[config.mk]
export PLATFORM = asap7
export DESIGN_NAME = call_stack
export DESIGN_NICKNAME = d
export VERILOG_FILES = /design/src/rtl/call_stack.sv
export SDC_FILE = /design/constraint.sdc
export NUM_CORES = 1
export LEC_CHECK = 0
export BUFFER_PORTS_ARGS = -buffer_cell BUFx2_ASAP7_75t_R
export CAP_MARGIN = 5
export CORE_UTILIZATION = 65
export CORNER = TC
export CTS_CLUSTER_SIZE = 25
export DETAILED_ROUTE_END_ITERATION = 8
export PLACE_DENSITY = 0.85
export SYNTH_ARGS = -nofsm -noshare
export SYNTH_HDL_FRONTEND = slang
export SYNTH_SLANG_ARGS = --single-unit
[constraint.sdc]
# times in ps, capacitances in fF
create_clock -name clk -period 605 [get_ports clk]
set_input_delay 151.25 -clock clk [delete_from_list [all_inputs] [get_ports clk]]
set_output_delay 151.25 -clock clk [all_outputs]
set_load 2 [all_outputs]
[src/rtl/call_stack.sv]
// Return-address stack: pushes PC on call, returns saved PC + 1 on rtrn, supports call+rtrn top replacement.
// Optional circular (overwrite-oldest) behaviour when CALL_STACK_WRAP_EN is defined.

`ifndef POS_EDGE
`define POS_EDGE 1'b1
`endif
`ifndef NEG_EDGE
`define NEG_EDGE 1'b0
`endif

module call_stack #(
    parameter int unsigned addr_width  = 4,
    parameter int unsigned data_width  = 16,
    parameter bit          active_edge = `POS_EDGE
) (
    input  logic                  clk,
    input  logic                  rst,
    input  logic [data_width-1:0] i_PC,
    input  logic                  call,
    input  logic                  rtrn,
    input  logic                  err_clr,
    output logic [data_width-1:0] o_Stack,
    output logic                  o_valid,
    output logic [addr_width:0]   o_depth,
    output logic                  o_full,
    output logic                  o_empty,
    output logic                  o_ovf,
    output logic                  o_unf
);

    localparam int unsigned DEPTH = 2 ** addr_width;
    localparam int unsigned DW    = addr_width + 1;
`ifdef CALL_STACK_WRAP_EN
    localparam bit WRAP = 1'b1;
`else
    localparam bit WRAP = 1'b0;
`endif

    logic [data_width-1:0] mem [DEPTH];
    logic [addr_width-1:0] sp;
    logic [addr_width-1:0] sp_top;
    logic [addr_width:0]   depth;
    logic                  clk_act;
    logic                  full_s;
    logic                  empty_s;
    logic                  pop_en;
    logic                  pop_only;
    logic                  replace;
    logic                  push_en;
    logic                  set_ovf;
    logic                  set_unf;
    logic [addr_width-1:0] wr_addr;

    // Negative-edge instances run off the inverted clock so one register description serves both.
    assign clk_act = active_edge ? clk : ~clk;

    assign sp_top  = sp - addr_width'(1);
    assign full_s  = (depth == DW'(DEPTH));
    assign empty_s = (depth == DW'(0));

    // Operation decode; a call+rtrn on an empty stack degrades to a plain push.
    always_comb begin
        pop_en   = rtrn && !empty_s;
        replace  = call && rtrn && !empty_s;
        pop_only = rtrn && !call && !empty_s;
        push_en  = call && !replace && (!full_s || WRAP);
        set_ovf  = call && !rtrn && full_s;
        set_unf  = rtrn && empty_s;
        wr_addr  = replace ? sp_top : sp;
    end

    // Storage array is deliberately left unreset.
    always_ff @(posedge clk_act) begin
        if (push_en || replace) begin
            mem[wr_addr] <= i_PC;
        end
    end

    always_ff @(posedge clk_act or negedge rst) begin
        if (!rst) begin
            sp      <= '0;
            depth   <= '0;
            o_Stack <= '0;
            o_valid <= 1'b0;
            o_ovf   <= 1'b0;
            o_unf   <= 1'b0;
        end else begin
            o_valid <= pop_en;
            if (pop_en) begin
                o_Stack <= mem[sp_top] + data_width'(1);
            end
            if (push_en) begin
                sp <= sp + addr_width'(1);
            end else if (pop_only) begin
                sp <= sp_top;
            end
            if (push_en && !full_s) begin
                depth <= depth + DW'(1);
            end else if (pop_only) begin
                depth <= depth - DW'(1);
            end
            // A new error wins over a clear on the same edge.
            if (set_ovf) begin
                o_ovf <= 1'b1;
            end else if (err_clr) begin
                o_ovf <= 1'b0;
            end
            if (set_unf) begin
                o_unf <= 1'b1;
            end else if (err_clr) begin
                o_unf <= 1'b0;
            end
        end
    end

    assign o_depth = depth;
    assign o_full  = full_s;
    assign o_empty = empty_s;

endmodule
==> results.md, run 1 <==
- Total DRC errors in the routed layout: 0
- Worst R2R Setup Slack: 58 ps
- Total negative slack: 0 ps
- Destination of the worst register-to-register timing path: o_Stack[15]
- Weighted congestion reported at the end of routability-driven placement: 0.599
- Worst min-delay path endpoint: o_Stack[4]
- Total length of routed wires: 4.18 mm
- Library cell contributing the largest single delay on the critical path: XNOR2x1_ASAP7_75t_R
- Drt first pass iters: 4
- Delay of the slowest cell on the worst path: 92 ps
- Final worst hold slack: 58.6 ps
- Layout Nets: 1486
- DR vias: 13408
- Critical path's most frequent cell: OA31x2_ASAP7_75t_R
- Worst slew slack as a fraction of its limit: 43.3%
- Vias per Instance: 8.30
- Level count of the clock H-tree: 2
- Critical path endpoint category: flop
- Final Setup Violations: 0
- Violation count after the first detailed-routing iteration: 390
- Number of clock sinks: 284
- Req. time, crit path: 679 ps
- Path depth of the worst reg2reg path: 9
- Number of cell rows: 64
- Global-route wire length before repair: 6.40 mm
- Number of warnings printed during yosys synthesis: 1
- Initial cell density of the core: 65.6%
- Maximum root-to-sink buffer count: 3
- Fillers: 1501
- Netlist cell types: 50
- Number of stages on the worst hold path: 1
- Vias in the first global route: 11865
- Footprint of the multi-input gates: 98.8 sq um
- Min cycle time layout: 547 ps
- Path type of the worst min-delay path: flop to flop
- WL per Instance: 2.59 um
- Overall die area: 377 sq um
- Worst setup path class: flop to flop
- RR Startpoint: sp[1]
- Area post-placement: 199 sq um
- Clock insertion delay at the later pin of the skew report: 95 ps
- Post-route insts no fill: 1615
- CP Cell Sequence: BUFx3 > AND3x1 > XNOR2x1 > AOI21x1 > AO33x2 > NAND3x1 > OR5x1 > OA31x2 > OA31x2
- Fin area: 207 sq um
- Clock skew after layout: 8.10 ps
- Maximum operating frequency: 1830 MHz
- Count of buffer and inverter cells on the critical path: 1
- Critical path fanouts, max: 18
- Post-cts resize count: 0
- Count of port buffers added during placement: 46
- Final setup slack of the worst path: 58.4 ps
- CTS tree: built
- Fraction of synthesis flops using an asynchronous set or reset pin: 9.86%
- Layout Area Growth over Synthesis: 5.12%
- Overall overflow remaining after global route: 0
- Final worst path period share: 90.3%
- Total power per unit cell area: 16700 nW/um^2
- Worst Setup Slack post-DPL: 77.0 ps
- Critical hold path startpoint: o_Stack[4]
- Largest net degree at the start of global routing: 38
- Share of the yosys chip area belonging to registers: 43.2%
- Hold bufs inserted after CTS: 0
- Worst slew pin tran: 182 ps
- Overall routing resource usage: 13.2%
- Die extent in x: 19.4 um
- Max-cap check violation count: 0
- Post-CTS setup-driven buffer insertion count: 0
- Y dimension of the die: 19.4 um
- Avg Cell Area, Syn: 0.137 sq um
- Maximum vdd ir drop: 5.22 mV
- Most used flip-flop cell after synthesis: DFFHQNx1_ASAP7_75t_R
- Critical path arrival: 621 ps
- Startpoint types: flop
- Final antenna-violating net count: 0
- FF+latch area: 85.3 sq um
- Final Max Slew Viols: 0
- Outcome: finished clean
- I/O pin total: 47
- RSZ-0062 raised after global routing: no
- Final HPWL from detailed placement: 2.72 mm
- Number of CTS-inserted buffers: 35
- Post-Syn Area: 197 sq um
- Crit-path leading delay family: compound AO/OA/AOI/OAI gates
- Number of synthesized register bits: 284
- # diodes: 0
- Buffer cell driving the clock tree root: BUFx4_ASAP7_75t_R
- Area of the core: 300 sq um
- Share of layout cells above drive strength 1: 29.6%
- Leakage power of the design: 159 nW
- Synthesized netlist cell count: 1441
- # placed instances: 1554
- Clock transition at the registers of the reported paths: 17 ps
- Endpoints failing hold: 0
==> layout by cell type (no fill, tap or decap), drive strengths merged, types with 7 or more instances in the layout <==
cell type	count
OA21	140
INV	76
AO21	193
DFFASRHQN	28
AND2	67
OAI22	17
AOI21	12
TIEHI	28
NAND2	156
NOR2	139
XNOR2	16
OR3	36
AND3	36
OA222	8
BUF	135
OA22	13
AO31	8
DFFHQN	256
AO32	8
AND4	7
AO221	11
OR4	10
OA211	21
OAI21	8
==> cells by family (layout without fill, tap and decap cells) <==
logic type | count (synthesis) | count (layout) | share of synthesized area (%)
AOI/OAI and AO/OA | 478 | 478 | 27.0
DFF | 284 | 284 | 43.2
xor gates and xnor gates | 17 | 17 | 1.41
and+or+nand+nor | 467 | 467 | 21.6
buffers and inverters | 192 | 211 | 6.60
adders and majority gates | 2 | 2 | 0.207
other | 1 | 28 | 0.0222
==> per-stage QoR <==
step,utilization (%),power [mW]
2_1_floorplan,-,2.80
3_3_place_gp,66.1,2.97
3_5_place_dp,66.1,2.99
4_1_cts,69.0,3.44
5_1_grt,69.0,3.55
6_report,69.0,3.46
==> worst reg2reg max path, delay by kind of cell (launching register included) <==
| kind | cells | stage delay [ps] |
|---|---|---|
| AOI/OAI and AO/OA | 4 | 174 |
| and+or+nand+nor | 3 | 130 |
| xor gates and xnor gates | 1 | 96 |
| DFF | 1 | 87 |
| buffers and inverters | 1 | 41 |
==> power by group <==
part | internal [mW] | switching [mW]
Clock | 0.263 | 0.198
Sequential | 1.07 | 0.208
Combinational | 0.868 | 0.845
==> flip-flops by register name (all words and copies together) (netlist names) <==
register and flops:
mem 256, o_valid 1, o_Stack 16, o_ovf 1
o_unf 1, sp 4, o_depth 5
==> cell type report <==
| class | instances | area share [%] |
|---|---|---|
| tie cells | 28 | 0.591 |
| multi-input cells | 964 | 47.7 |
| inverters | 75 | 1.61 |
| flip-flops and latches | 284 | 41.1 |
| clock inverters | 1 | 0.0352 |
| clock buffers | 60 | 4.18 |
| repair buffers | 75 | 2.95 |
| well taps | 128 | 1.80 |
==> synthesized netlist by cell type, drive strengths merged (13+ instances only) <==
cell type | count | share of area, %
AND2 | 67 | 3.1
AND3 | 36 | 1.7
AO21 | 193 | 8.6
BUF | 117 | 4.9
DFFASRHQN | 28 | 5.4
DFFHQN | 256 | 38
INV | 75 | 1.7
NAND2 | 156 | 7.0
NOR2 | 139 | 6.2
OA21 | 140 | 7.2
OA211 | 21 | 1.2
OA22 | 13 | 0.96
OAI22 | 17 | 1.3
OR3 | 36 | 1.6
XNOR2 | 16 | 1.3
==> worst max-delay path by stage <==
| stage | startpoint | end | cells after the start |
|---|---|---|---|
| after global placement | sp[0] | o_Stack[15] | 9 |
| after CTS | sp[1] | o_Stack[15] | 9 |
| after detailed placement | sp[1] | o_Stack[15] | 9 |
| after global routing | sp[1] | o_Stack[15] | 9 |
| after floorplan | rtrn | o_depth[2] | 10 |
| final | sp[1] | o_Stack[15] | 9 |
==> routing by layer <==
metal | track usage [%] | routed length, um
M2 | 30.4 | 1440
M3 | 27.8 | 2100
M4 | 2.94 | 518
M5 | 2.88 | 122
M6 | 0 | 0
M7 | 0 | 0
Power figures use the tool's default switching activity.
==> run 2: changes to the inputs <==
--- a/config.mk
+++ b/config.mk
@@ -5,12 +5,14 @@
 export SDC_FILE = /design/constraint.sdc
 export NUM_CORES = 1
 export LEC_CHECK = 0
+export ABC_AREA = 1
 export BUFFER_PORTS_ARGS = -buffer_cell BUFx2_ASAP7_75t_R
 export CAP_MARGIN = 5
 export CORE_UTILIZATION = 65
 export CORNER = TC
 export CTS_CLUSTER_SIZE = 25
 export DETAILED_ROUTE_END_ITERATION = 8
+export GPL_TIMING_DRIVEN = 0
 export PLACE_DENSITY = 0.85
 export SYNTH_ARGS = -nofsm -noshare
 export SYNTH_HDL_FRONTEND = slang
==> run 2 against run 1 <==
Compared with the run above:
- register-to-register slack improved by 88 ps
- clock skew fell by 0.88 ps
- first-iteration DRC count fell by 42%
- via count rose by 12%
- critical path depth rose by 7
- global-route usage rose by 1.9 points
- utilization rose by 2.4 points
- highest routed layer is now M7
==> results.md, run 2 <==
- Y dimension of the die: 20.1 um (+3.3%)
- Fillers: 1697 (+13%)
- Adder and majority cell fraction of the synthesized area: 0.193% (-0.015 points)
- Post-CTS setup-driven buffer insertion count: 0 (unchanged)
- Net Sw Frac: 42.0% (+5.8 points)
- Post-cts resize count: 0 (unchanged)
- Req. time, crit path: 680 ps (about the same)
- Worst setup path class: flop to flop
- Net switching power of the design: 1.51 mW (+20%)
- Critical path origin: sp[0]
- # diodes: 0 (unchanged)
- Die extent in x: 20.1 um (+3.3%)
- Clock skew after layout: 7.22 ps (-0.878 ps)
- Destination of the worst register-to-register timing path: o_Stack[15]
- Share of Yosys cell area claimed by the top area cell type: 35.2% (-2.7 points)
- # placed instances: 1831 (+18%)
- Post-synthesis compound-gate area fraction: 26.8% (-0.12 points)
- Weighted congestion reported at the end of routability-driven placement: 0.633 (+5.7%)
- Level count of the clock H-tree: 2 (unchanged)
- Register name with the most flops: mem
- PnR Total Power: 3.58 mW (+3.6%)
- Combinational share of power: 53.9% (+4.3 points)
- Total DRC errors in the routed layout: 0 (unchanged)
- Overall routing resource usage: 15.1% (+1.9 points)
- Total power per unit cell area: 15700 nW/um^2 (-6.1%)
- DR vias: 14996 (+12%)
- Most repeated cell in the gate-level netlist after synthesis: DFFHQNx1_ASAP7_75t_R
- Leading cell types in the layout, fill and taps excluded: 256 x DFFHQNx1_ASAP7_75t_R, 229 x NAND2x1_ASAP7_75t_R, 223 x NOR2x1_ASAP7_75t_R, 183 x OA21x2_ASAP7_75t_R, 156 x INVx1_ASAP7_75t_R
- Total length of routed wires: 5.07 mm (+21%)
- Area of the core: 320 sq um (+6.6%)
- Initial cell density of the core: 66.2% (+0.56 points)
- Flop pwr share: 33.3% (-3.8 points)
- Number of flip-flops in the largest register: 256 (unchanged)
- Final Max Slew Viols: 0 (unchanged)
- Buffer cell driving the clock tree root: BUFx4_ASAP7_75t_R
- Worst slew pin tran: 121 ps (-60.1 ps)
- RR Startpoint: sp[0]
- Hold bufs inserted after CTS: 0 (unchanged)
- Worst R2R Setup Slack: 146 ps (+88 ps)
- Avg Cell Area, Syn: 0.130 sq um (-5.0%)
- Count of port buffers added during placement: 41 (-11%)
- Post-route insts no fill: 1891 (+17%)
- WL per Instance: 2.68 um (+3.5%)
- Clock insertion delay at the later pin of the skew report: 97 ps (+2 ps)
- Final worst hold slack: 56.2 ps (-2.40 ps)
- CTS tree: built
- Layout Area Growth over Synthesis: 7.86%
- Cell types occupying the most area after synthesis: DFFHQNx1_ASAP7_75t_R 35%, NAND2x1_ASAP7_75t_R 9.4%, NOR2x1_ASAP7_75t_R 9.2%, OA21x2_ASAP7_75t_R 8.8%, AO21x1_ASAP7_75t_R 5.2%
- Number of cell rows: 66 (+3.1%)
- Max-cap check violation count: 0 (unchanged)
- XOR/XNOR share of the synthesized area: 0.536% (-0.87 points)
- Netlist cell types: 44 (-12%)
- Path depth of the worst reg2reg path: 16 (+7)
- Clock transition at the registers of the reported paths: 16 ps (about the same)
- Total negative slack: 0 ps (unchanged)
- Largest net degree at the start of global routing: 29 (-24%)
- Most instantiated cells after synthesis: 256 x DFFHQNx1_ASAP7_75t_R, 229 x NAND2x1_ASAP7_75t_R, 223 x NOR2x1_ASAP7_75t_R
- Number of CTS-inserted buffers: 34 (-2.9%)
- Final worst path period share: 75.8% (-14 points)
- Final Setup Violations: 0 (unchanged)
- Number of warnings printed during yosys synthesis: 1 (unchanged)
- Final antenna-violating net count: 0 (unchanged)
- Critical path fanouts, max: 10 (-8)
- Share of layout cells above drive strength 1: 26.3% (-3.3 points)
- Endpoints failing hold: 0 (unchanged)
- Leakage power of the design: 183 nW (+15%)
- Synthesized netlist cell count: 1631 (+13%)
- Overall die area: 402 sq um (+6.8%)
- Cell taking the most area after synthesis: DFFHQNx1_ASAP7_75t_R
- Number of synthesized register bits: 284 (unchanged)
- Final setup slack of the worst path: 146 ps (+87.7 ps)
- Worst Setup Slack post-DPL: 115 ps (+38.2 ps)
- Drt first pass iters: 4 (unchanged)
- Basic-gate share of the synthesized area counting and, or, nand and nor cells: 24.1% (+2.6 points)
- Final HPWL from detailed placement: 3.74 mm (+37%)
- Overall overflow remaining after global route: 0 (unchanged)
- Global-route wire length before repair: 7.51 mm (+17%)
- Critical path endpoint category: flop
- Number of clock sinks: 284 (unchanged)
- Design internal power: 2.08 mW (-5.8%)
- Maximum root-to-sink buffer count: 3 (unchanged)
- Largest family of logic cells by synthesized area: compound AO/OA/AOI/OAI gates
- Layout Nets: 1758 (+18%)
- Relative contribution of the clock network to total power: 12.9% (-0.4 points)
- Path type of the worst min-delay path: flop to flop
- Worst slew slack as a fraction of its limit: 62.1% (+19 points)
- Most used flip-flop cell after synthesis: DFFHQNx1_ASAP7_75t_R
- Share of the yosys chip area belonging to registers: 40.2% (-3.0 points)
- Violation count after the first detailed-routing iteration: 227 (-42%)
- Maximum vdd ir drop: 4.02 mV (-23%)
- Startpoint types: flop
- Termination of the worst setup path: o_Stack[15]
- Maximum operating frequency: 2180 MHz (+19%)
- Outcome: finished clean
- I/O pin total: 47 (unchanged)
- Most common cell after layout, fill and taps aside: DFFHQNx1_ASAP7_75t_R
- Vias per Instance: 7.93 (-4.5%)
- Post-Syn Area: 212 sq um (+7.6%)
- Min cycle time layout: 459 ps (-87.7 ps)
- Critical path arrival: 534 ps (-87 ps)
- RSZ-0062 raised after global routing: no
- Fraction of synthesis flops using an asynchronous set or reset pin: 9.86% (unchanged)
- Vias in the first global route: 13071 (+10%)
==> run 2: cell count changes after synthesis, moves of 53 or more <==
cell                 delta
INVx1_ASAP7_75t_R      +84
NOR2x1_ASAP7_75t_R     +84
NAND2x1_ASAP7_75t_R    +76
AO21x1_ASAP7_75t_R     -67
AND2x2_ASAP7_75t_R     -54
OAI21x1_ASAP7_75t_R    +53
==> run 2: how the worst min path moves through the flow <==
stage	to	startpoint	cells after the start
2_1_floorplan	o_Stack[3]	o_Stack[3]	1
3_3_place_gp	o_Stack[3]	o_Stack[3]	1
3_5_place_dp	o_Stack[5]	o_Stack[5]	1
4_1_cts	o_Stack[1]	o_Stack[1]	1
5_1_grt	o_Stack[1]	o_Stack[1]	1
6_report	o_Stack[1]	o_Stack[1]	1
==> run 2: final cells by class <==
class | instances | area [sq um] | share of cell area [%]
clock inverter | 3 | 0.219 | 0.0956
tap | 132 | 3.85 | 1.68
timing repair buffer | 41 | 2.99 | 1.31
multi-input combinational | 1069 | 110 | 47.9
sequential | 284 | 85.3 | 37.3
inverter | 166 | 7.51 | 3.28
buffer | 111 | 9.61 | 4.20
tie | 28 | 1.22 | 0.536
clock buffer | 57 | 8.43 | 3.68
==> run 2: routing by layer <==
layer	global-route usage, %	vias to the layer above	routed length, um
M3	29.6	1170	2380
M7	0.139	-	5
M6	0.0156	2	0
M1	-	5481	-
M5	2.47	4	101
M4	4.85	99	796
M2	36.4	8240	1780
==> run 2: cells by family (layout without fill, tap and decap cells) <==
group,count (synthesis),in the layout
xor+xnor,7,7
flops,284,284
buf+inv,277,378
other cells,1,28
simple gates,539,539
fa+ha+maj,2,2
compound gates,521,521
==> run 2: power groups by stage <==
stage	Combinational (mW)	Clock (mW)	Sequential [mW]
CTS	1.91	0.458	1.19
global placement	1.88	0	1.21
global route	2.00	0.476	1.20
detailed placement	1.90	0	1.21
floorplan	1.63	0	1.19
finish	1.93	0.462	1.19
==> run 2: critical path, stage by stage (launching register included) <==
cell	delay (ps)
DFFASRHQNx1_ASAP7_75t_R	61
BUFx6f_ASAP7_75t_R	28
INVx1_ASAP7_75t_R	16
BUFx3_ASAP7_75t_R	33
BUFx3_ASAP7_75t_R	39
BUFx2_ASAP7_75t_R	44
AOI22x1_ASAP7_75t_R	22
NAND2x1_ASAP7_75t_R	18
OAI21x1_ASAP7_75t_R	12
OA21x2_ASAP7_75t_R	26
OAI22x1_ASAP7_75t_R	22
NOR2x1_ASAP7_75t_R	21
NAND2x1_ASAP7_75t_R	20
INVx1_ASAP7_75t_R	17
AOI21x1_ASAP7_75t_R	16
OAI21x1_ASAP7_75t_R	16
NAND2x2_ASAP7_75t_R	13
==> run 2: stage by stage <==
stage | area [sq um] | util, %
after CTS | 229 | 71.4
final | 229 | 71.4
after detailed placement | 220 | 68.7
after floorplan | 213 | -
after global placement | 220 | 68.7
after global routing | 229 | 71.4
==> run 3: changes to the inputs <==
--- a/config.mk
+++ b/config.mk
@@ -8,12 +8,12 @@
 export ABC_AREA = 1
 export BUFFER_PORTS_ARGS = -buffer_cell BUFx2_ASAP7_75t_R
 export CAP_MARGIN = 5
-export CORE_UTILIZATION = 65
+export CORE_UTILIZATION = 63
 export CORNER = TC
 export CTS_CLUSTER_SIZE = 25
 export DETAILED_ROUTE_END_ITERATION = 8
 export GPL_TIMING_DRIVEN = 0
-export PLACE_DENSITY = 0.85
+export PLACE_DENSITY = 0.83
 export SYNTH_ARGS = -nofsm -noshare
 export SYNTH_HDL_FRONTEND = slang
 export SYNTH_SLANG_ARGS = --single-unit
==> constraint.sdc (replaced) <==
# times in ps, capacitances in fF
create_clock -name clk -period 480 [get_ports clk]
set_input_delay 120 -clock clk [delete_from_list [all_inputs] [get_ports clk]]
set_output_delay 120 -clock clk [all_outputs]
set_load 2 [all_outputs]
==> run 3 against run 2 <==
Compared with the run above:
- first-iteration DRC count rose by 16%
- hold slack got worse by 17 ps
- clock power rose by 17%
- via count fell by 0.76%
- routed wire length fell by 1.2%
- sequential share of layout area rose by 0.11 points
- cell area fell by 0.31%
- flip-flop and latch count did not move
- global-route usage fell by 0.44 points
- utilization fell by 2.5 points
- critical path type unchanged
- critical endpoint is now o_Stack[14]
- largest cell class unchanged
- highest routed layer is now M5
==> results.md, run 3 (synthesis results as in run 2) <==
- Buffer cell driving the clock tree root: BUFx4_ASAP7_75t_R
- Routed length on M4: 787 um (-1.1%)
- Global-route wire length before repair: 7.43 mm (-1.1%)
- WL per Instance: 2.64 um (-1.3%)
- Worst setup path class: flop to flop
- Hold bufs inserted after CTS: 0 (unchanged)
- Min cycle time layout: 461 ps (+2.50 ps)
- Termination of the worst setup path: o_Stack[14]
- Weighted congestion reported at the end of routability-driven placement: 0.643 (+1.6%)
- Post-CTS setup-driven buffer insertion count: 0 (unchanged)
- Final worst hold slack: 39.0 ps (-17.2 ps)
- PnR Total Power: 4.47 mW (+25%)
- Critical path arrival: 537 ps (+2 ps)
- M3 global-route usage: 29.3% (-0.39 points)
- Leakage power of the design: 182 nW (-0.75%)
- Clock skew after layout: 8.65 ps (+1.43 ps)
- Drt first pass iters: 4 (unchanged)
- Critical path origin: sp[2]
- Maximum operating frequency: 2170 MHz (-0.54%)
- Final worst path period share: 96.1% (+20 points)
- Endpoints failing hold: 0 (unchanged)
- Final HPWL from detailed placement: 3.73 mm (-0.33%)
- Register name with the most flops: mem
- Design internal power: 2.58 mW (+24%)
- Clock insertion delay at the later pin of the skew report: 98 ps (about the same)
- Maximum root-to-sink buffer count: 3 (unchanged)
- Flop pwr share: 33.6% (+0.3 points)
- Sum of routed wire segments on M2: 1.76 mm (-1.4%)
- Critical path's most frequent cell: NOR2x2_ASAP7_75t_R
- # placed instances: 1833 (+0.11%)
- Number of cell rows: 67 (+1.5%)
- Total negative slack: 0 ps (unchanged)
- Final antenna-violating net count: 0 (unchanged)
- Vias in the first global route: 12914 (-1.2%)
- Number of clock sinks: 284 (unchanged)
- DR vias: 14882 (-0.76%)
- Layout Area Growth over Synthesis: 7.53%
- Most common cell after layout, fill and taps aside: DFFHQNx1_ASAP7_75t_R
- Level count of the clock H-tree: 2 (unchanged)
- Clock transition at the registers of the reported paths: 16 ps (about the same)
- Relative contribution of the clock network to total power: 12.1% (-0.8 points)
- Startpoint types: flop
- Count of port buffers added during placement: 41 (unchanged)
- Net Sw Frac: 42.3% (+0.27 points)
- Global-route M4 utilization: 4.79% (-0.058 points)
- Number of CTS-inserted buffers: 35 (+2.9%)
- Fillers: 1671 (-1.5%)
- Maximum vdd ir drop: 5.74 mV (+43%)
- Total DRC errors in the routed layout: 0 (unchanged)
- Final Max Slew Viols: 0 (unchanged)
- Worst slew slack as a fraction of its limit: 61.5% (-0.59 points)
- Share of layout cells above drive strength 1: 26.3% (unchanged)
- Destination of the worst register-to-register timing path: o_Stack[14]
- Vias per Instance: 7.86 (-0.87%)
- Y dimension of the die: 20.3 um (+1.4%)
- Final Setup Violations: 0 (unchanged)
- Overall overflow remaining after global route: 0 (unchanged)
- Net switching power of the design: 1.89 mW (+25%)
- CP Cell Sequence: BUFx6f > INVx2 > NOR2x2 > NOR2x2 > BUFx6f > OAI21x1 > AOI21x1 > NOR2x1 > INVx1 > NAND3x1 > NOR2x2 > NAND2x2 > OA21x2 > OAI21x1
- Overall routing resource usage: 14.6% (-0.44 points)
- Library cell contributing the largest single delay on the critical path: DFFASRHQNx1_ASAP7_75t_R
- Post-cts resize count: 0 (unchanged)
- Path depth of the worst reg2reg path: 14 (-2)
- Area of the core: 331 sq um (+3.3%)
- # diodes: 0 (unchanged)
- RR Startpoint: sp[2]
- Combinational share of power: 54.3% (+0.4 points)
- Req. time, crit path: 555 ps (-125 ps)
- Critical path fanouts, max: 10 (unchanged)
- Overall die area: 414 sq um (+2.9%)
- Violation count after the first detailed-routing iteration: 263 (+16%)
- Most used routing layer: M2
- Layout Nets: 1759 (+0.057%)
- Largest net degree at the start of global routing: 29 (unchanged)
- GR Util M2: 35.1% (-1.3 points)
- Path type of the worst min-delay path: primary input to asynchronous set/reset pin
- Delay of the slowest cell on the worst path: 61 ps (about the same)
- Max-cap check violation count: 0 (unchanged)
- Total M3 wirelength after detailed routing: 2.36 mm (-0.80%)
- Worst R2R Setup Slack: 19 ps (-127 ps)
- Total power per unit cell area: 19600 nW/um^2 (+25%)
- Number of flip-flops in the largest register: 256 (unchanged)
- Worst slew pin tran: 123 ps (+1.88 ps)
- Die extent in x: 20.3 um (+1.4%)
- Outcome: finished clean
- I/O pin total: 47 (unchanged)
- Leading cell types in the layout, fill and taps excluded: 256 x DFFHQNx1_ASAP7_75t_R, 229 x NAND2x1_ASAP7_75t_R, 223 x NOR2x1_ASAP7_75t_R, 183 x OA21x2_ASAP7_75t_R, 156 x INVx1_ASAP7_75t_R
- Total length of routed wires: 5.00 mm (-1.2%)
- CTS tree: built
- RSZ-0062 raised after global routing: no
- Critical path endpoint category: flop
- Post-route insts no fill: 1893 (+0.11%)
- Initial cell density of the core: 64.0% (-2.1 points)
run 3: final cells by class:
cell class | instances | area (sq um) | area share [%]
tap | 134 | 3.91 | 1.71
clock buffer | 57 | 7.67 | 3.36
timing repair buffer | 41 | 2.99 | 1.31
sequential | 284 | 85.3 | 37.4
multi-input combinational | 1069 | 110 | 48.1
tie | 28 | 1.22 | 0.537
clock inverter | 3 | 0.219 | 0.0959
buffer | 111 | 9.61 | 4.21
inverter | 166 | 7.51 | 3.29
run 3: power groups by stage:
stage                     Combinational, mW  Clock, mW  Sequential [mW]
after detailed placement               2.39          0             1.52
final                                  2.43      0.539             1.50
after CTS                              2.40      0.535             1.50
after global routing                   2.51      0.559             1.52
after global placement                 2.38          0             1.52
after floorplan                        2.06          0             1.50
run 3: metrics by stage:
stage / setup slack [ps] / area (sq um) / utilization [%]
detailed placement: 20.9 / 220 / 66.5
floorplan: 73.1 / 213 / -
global route: 7.13 / 228 / 68.9
global placement: 23.2 / 220 / 66.5
CTS: 24.8 / 228 / 68.9
finish: 18.6 / 228 / 68.9
run 3: critical path, delay by kind of cell, from the launching register on:
family	cells	cell delay (ps)
AOI/OAI and AO/OA	4	70
and+or+nand+nor	6	168
DFF	1	61
buffers and inverters	4	124
run 3: how the worst min path moves through the flow:
stage,end
5_1_grt,o_depth[0]
3_3_place_gp,o_Stack[5]
3_5_place_dp,o_Stack[3]
4_1_cts,o_depth[0]
2_1_floorplan,o_Stack[3]
6_report,o_depth[0]
run 3: layer usage:
layer	up-vias	share of wire (%)
M7	-	0
M6	0	0
M5	0	1.9
M4	102	16
M3	1183	47
M2	8113	35
M1	5484	-
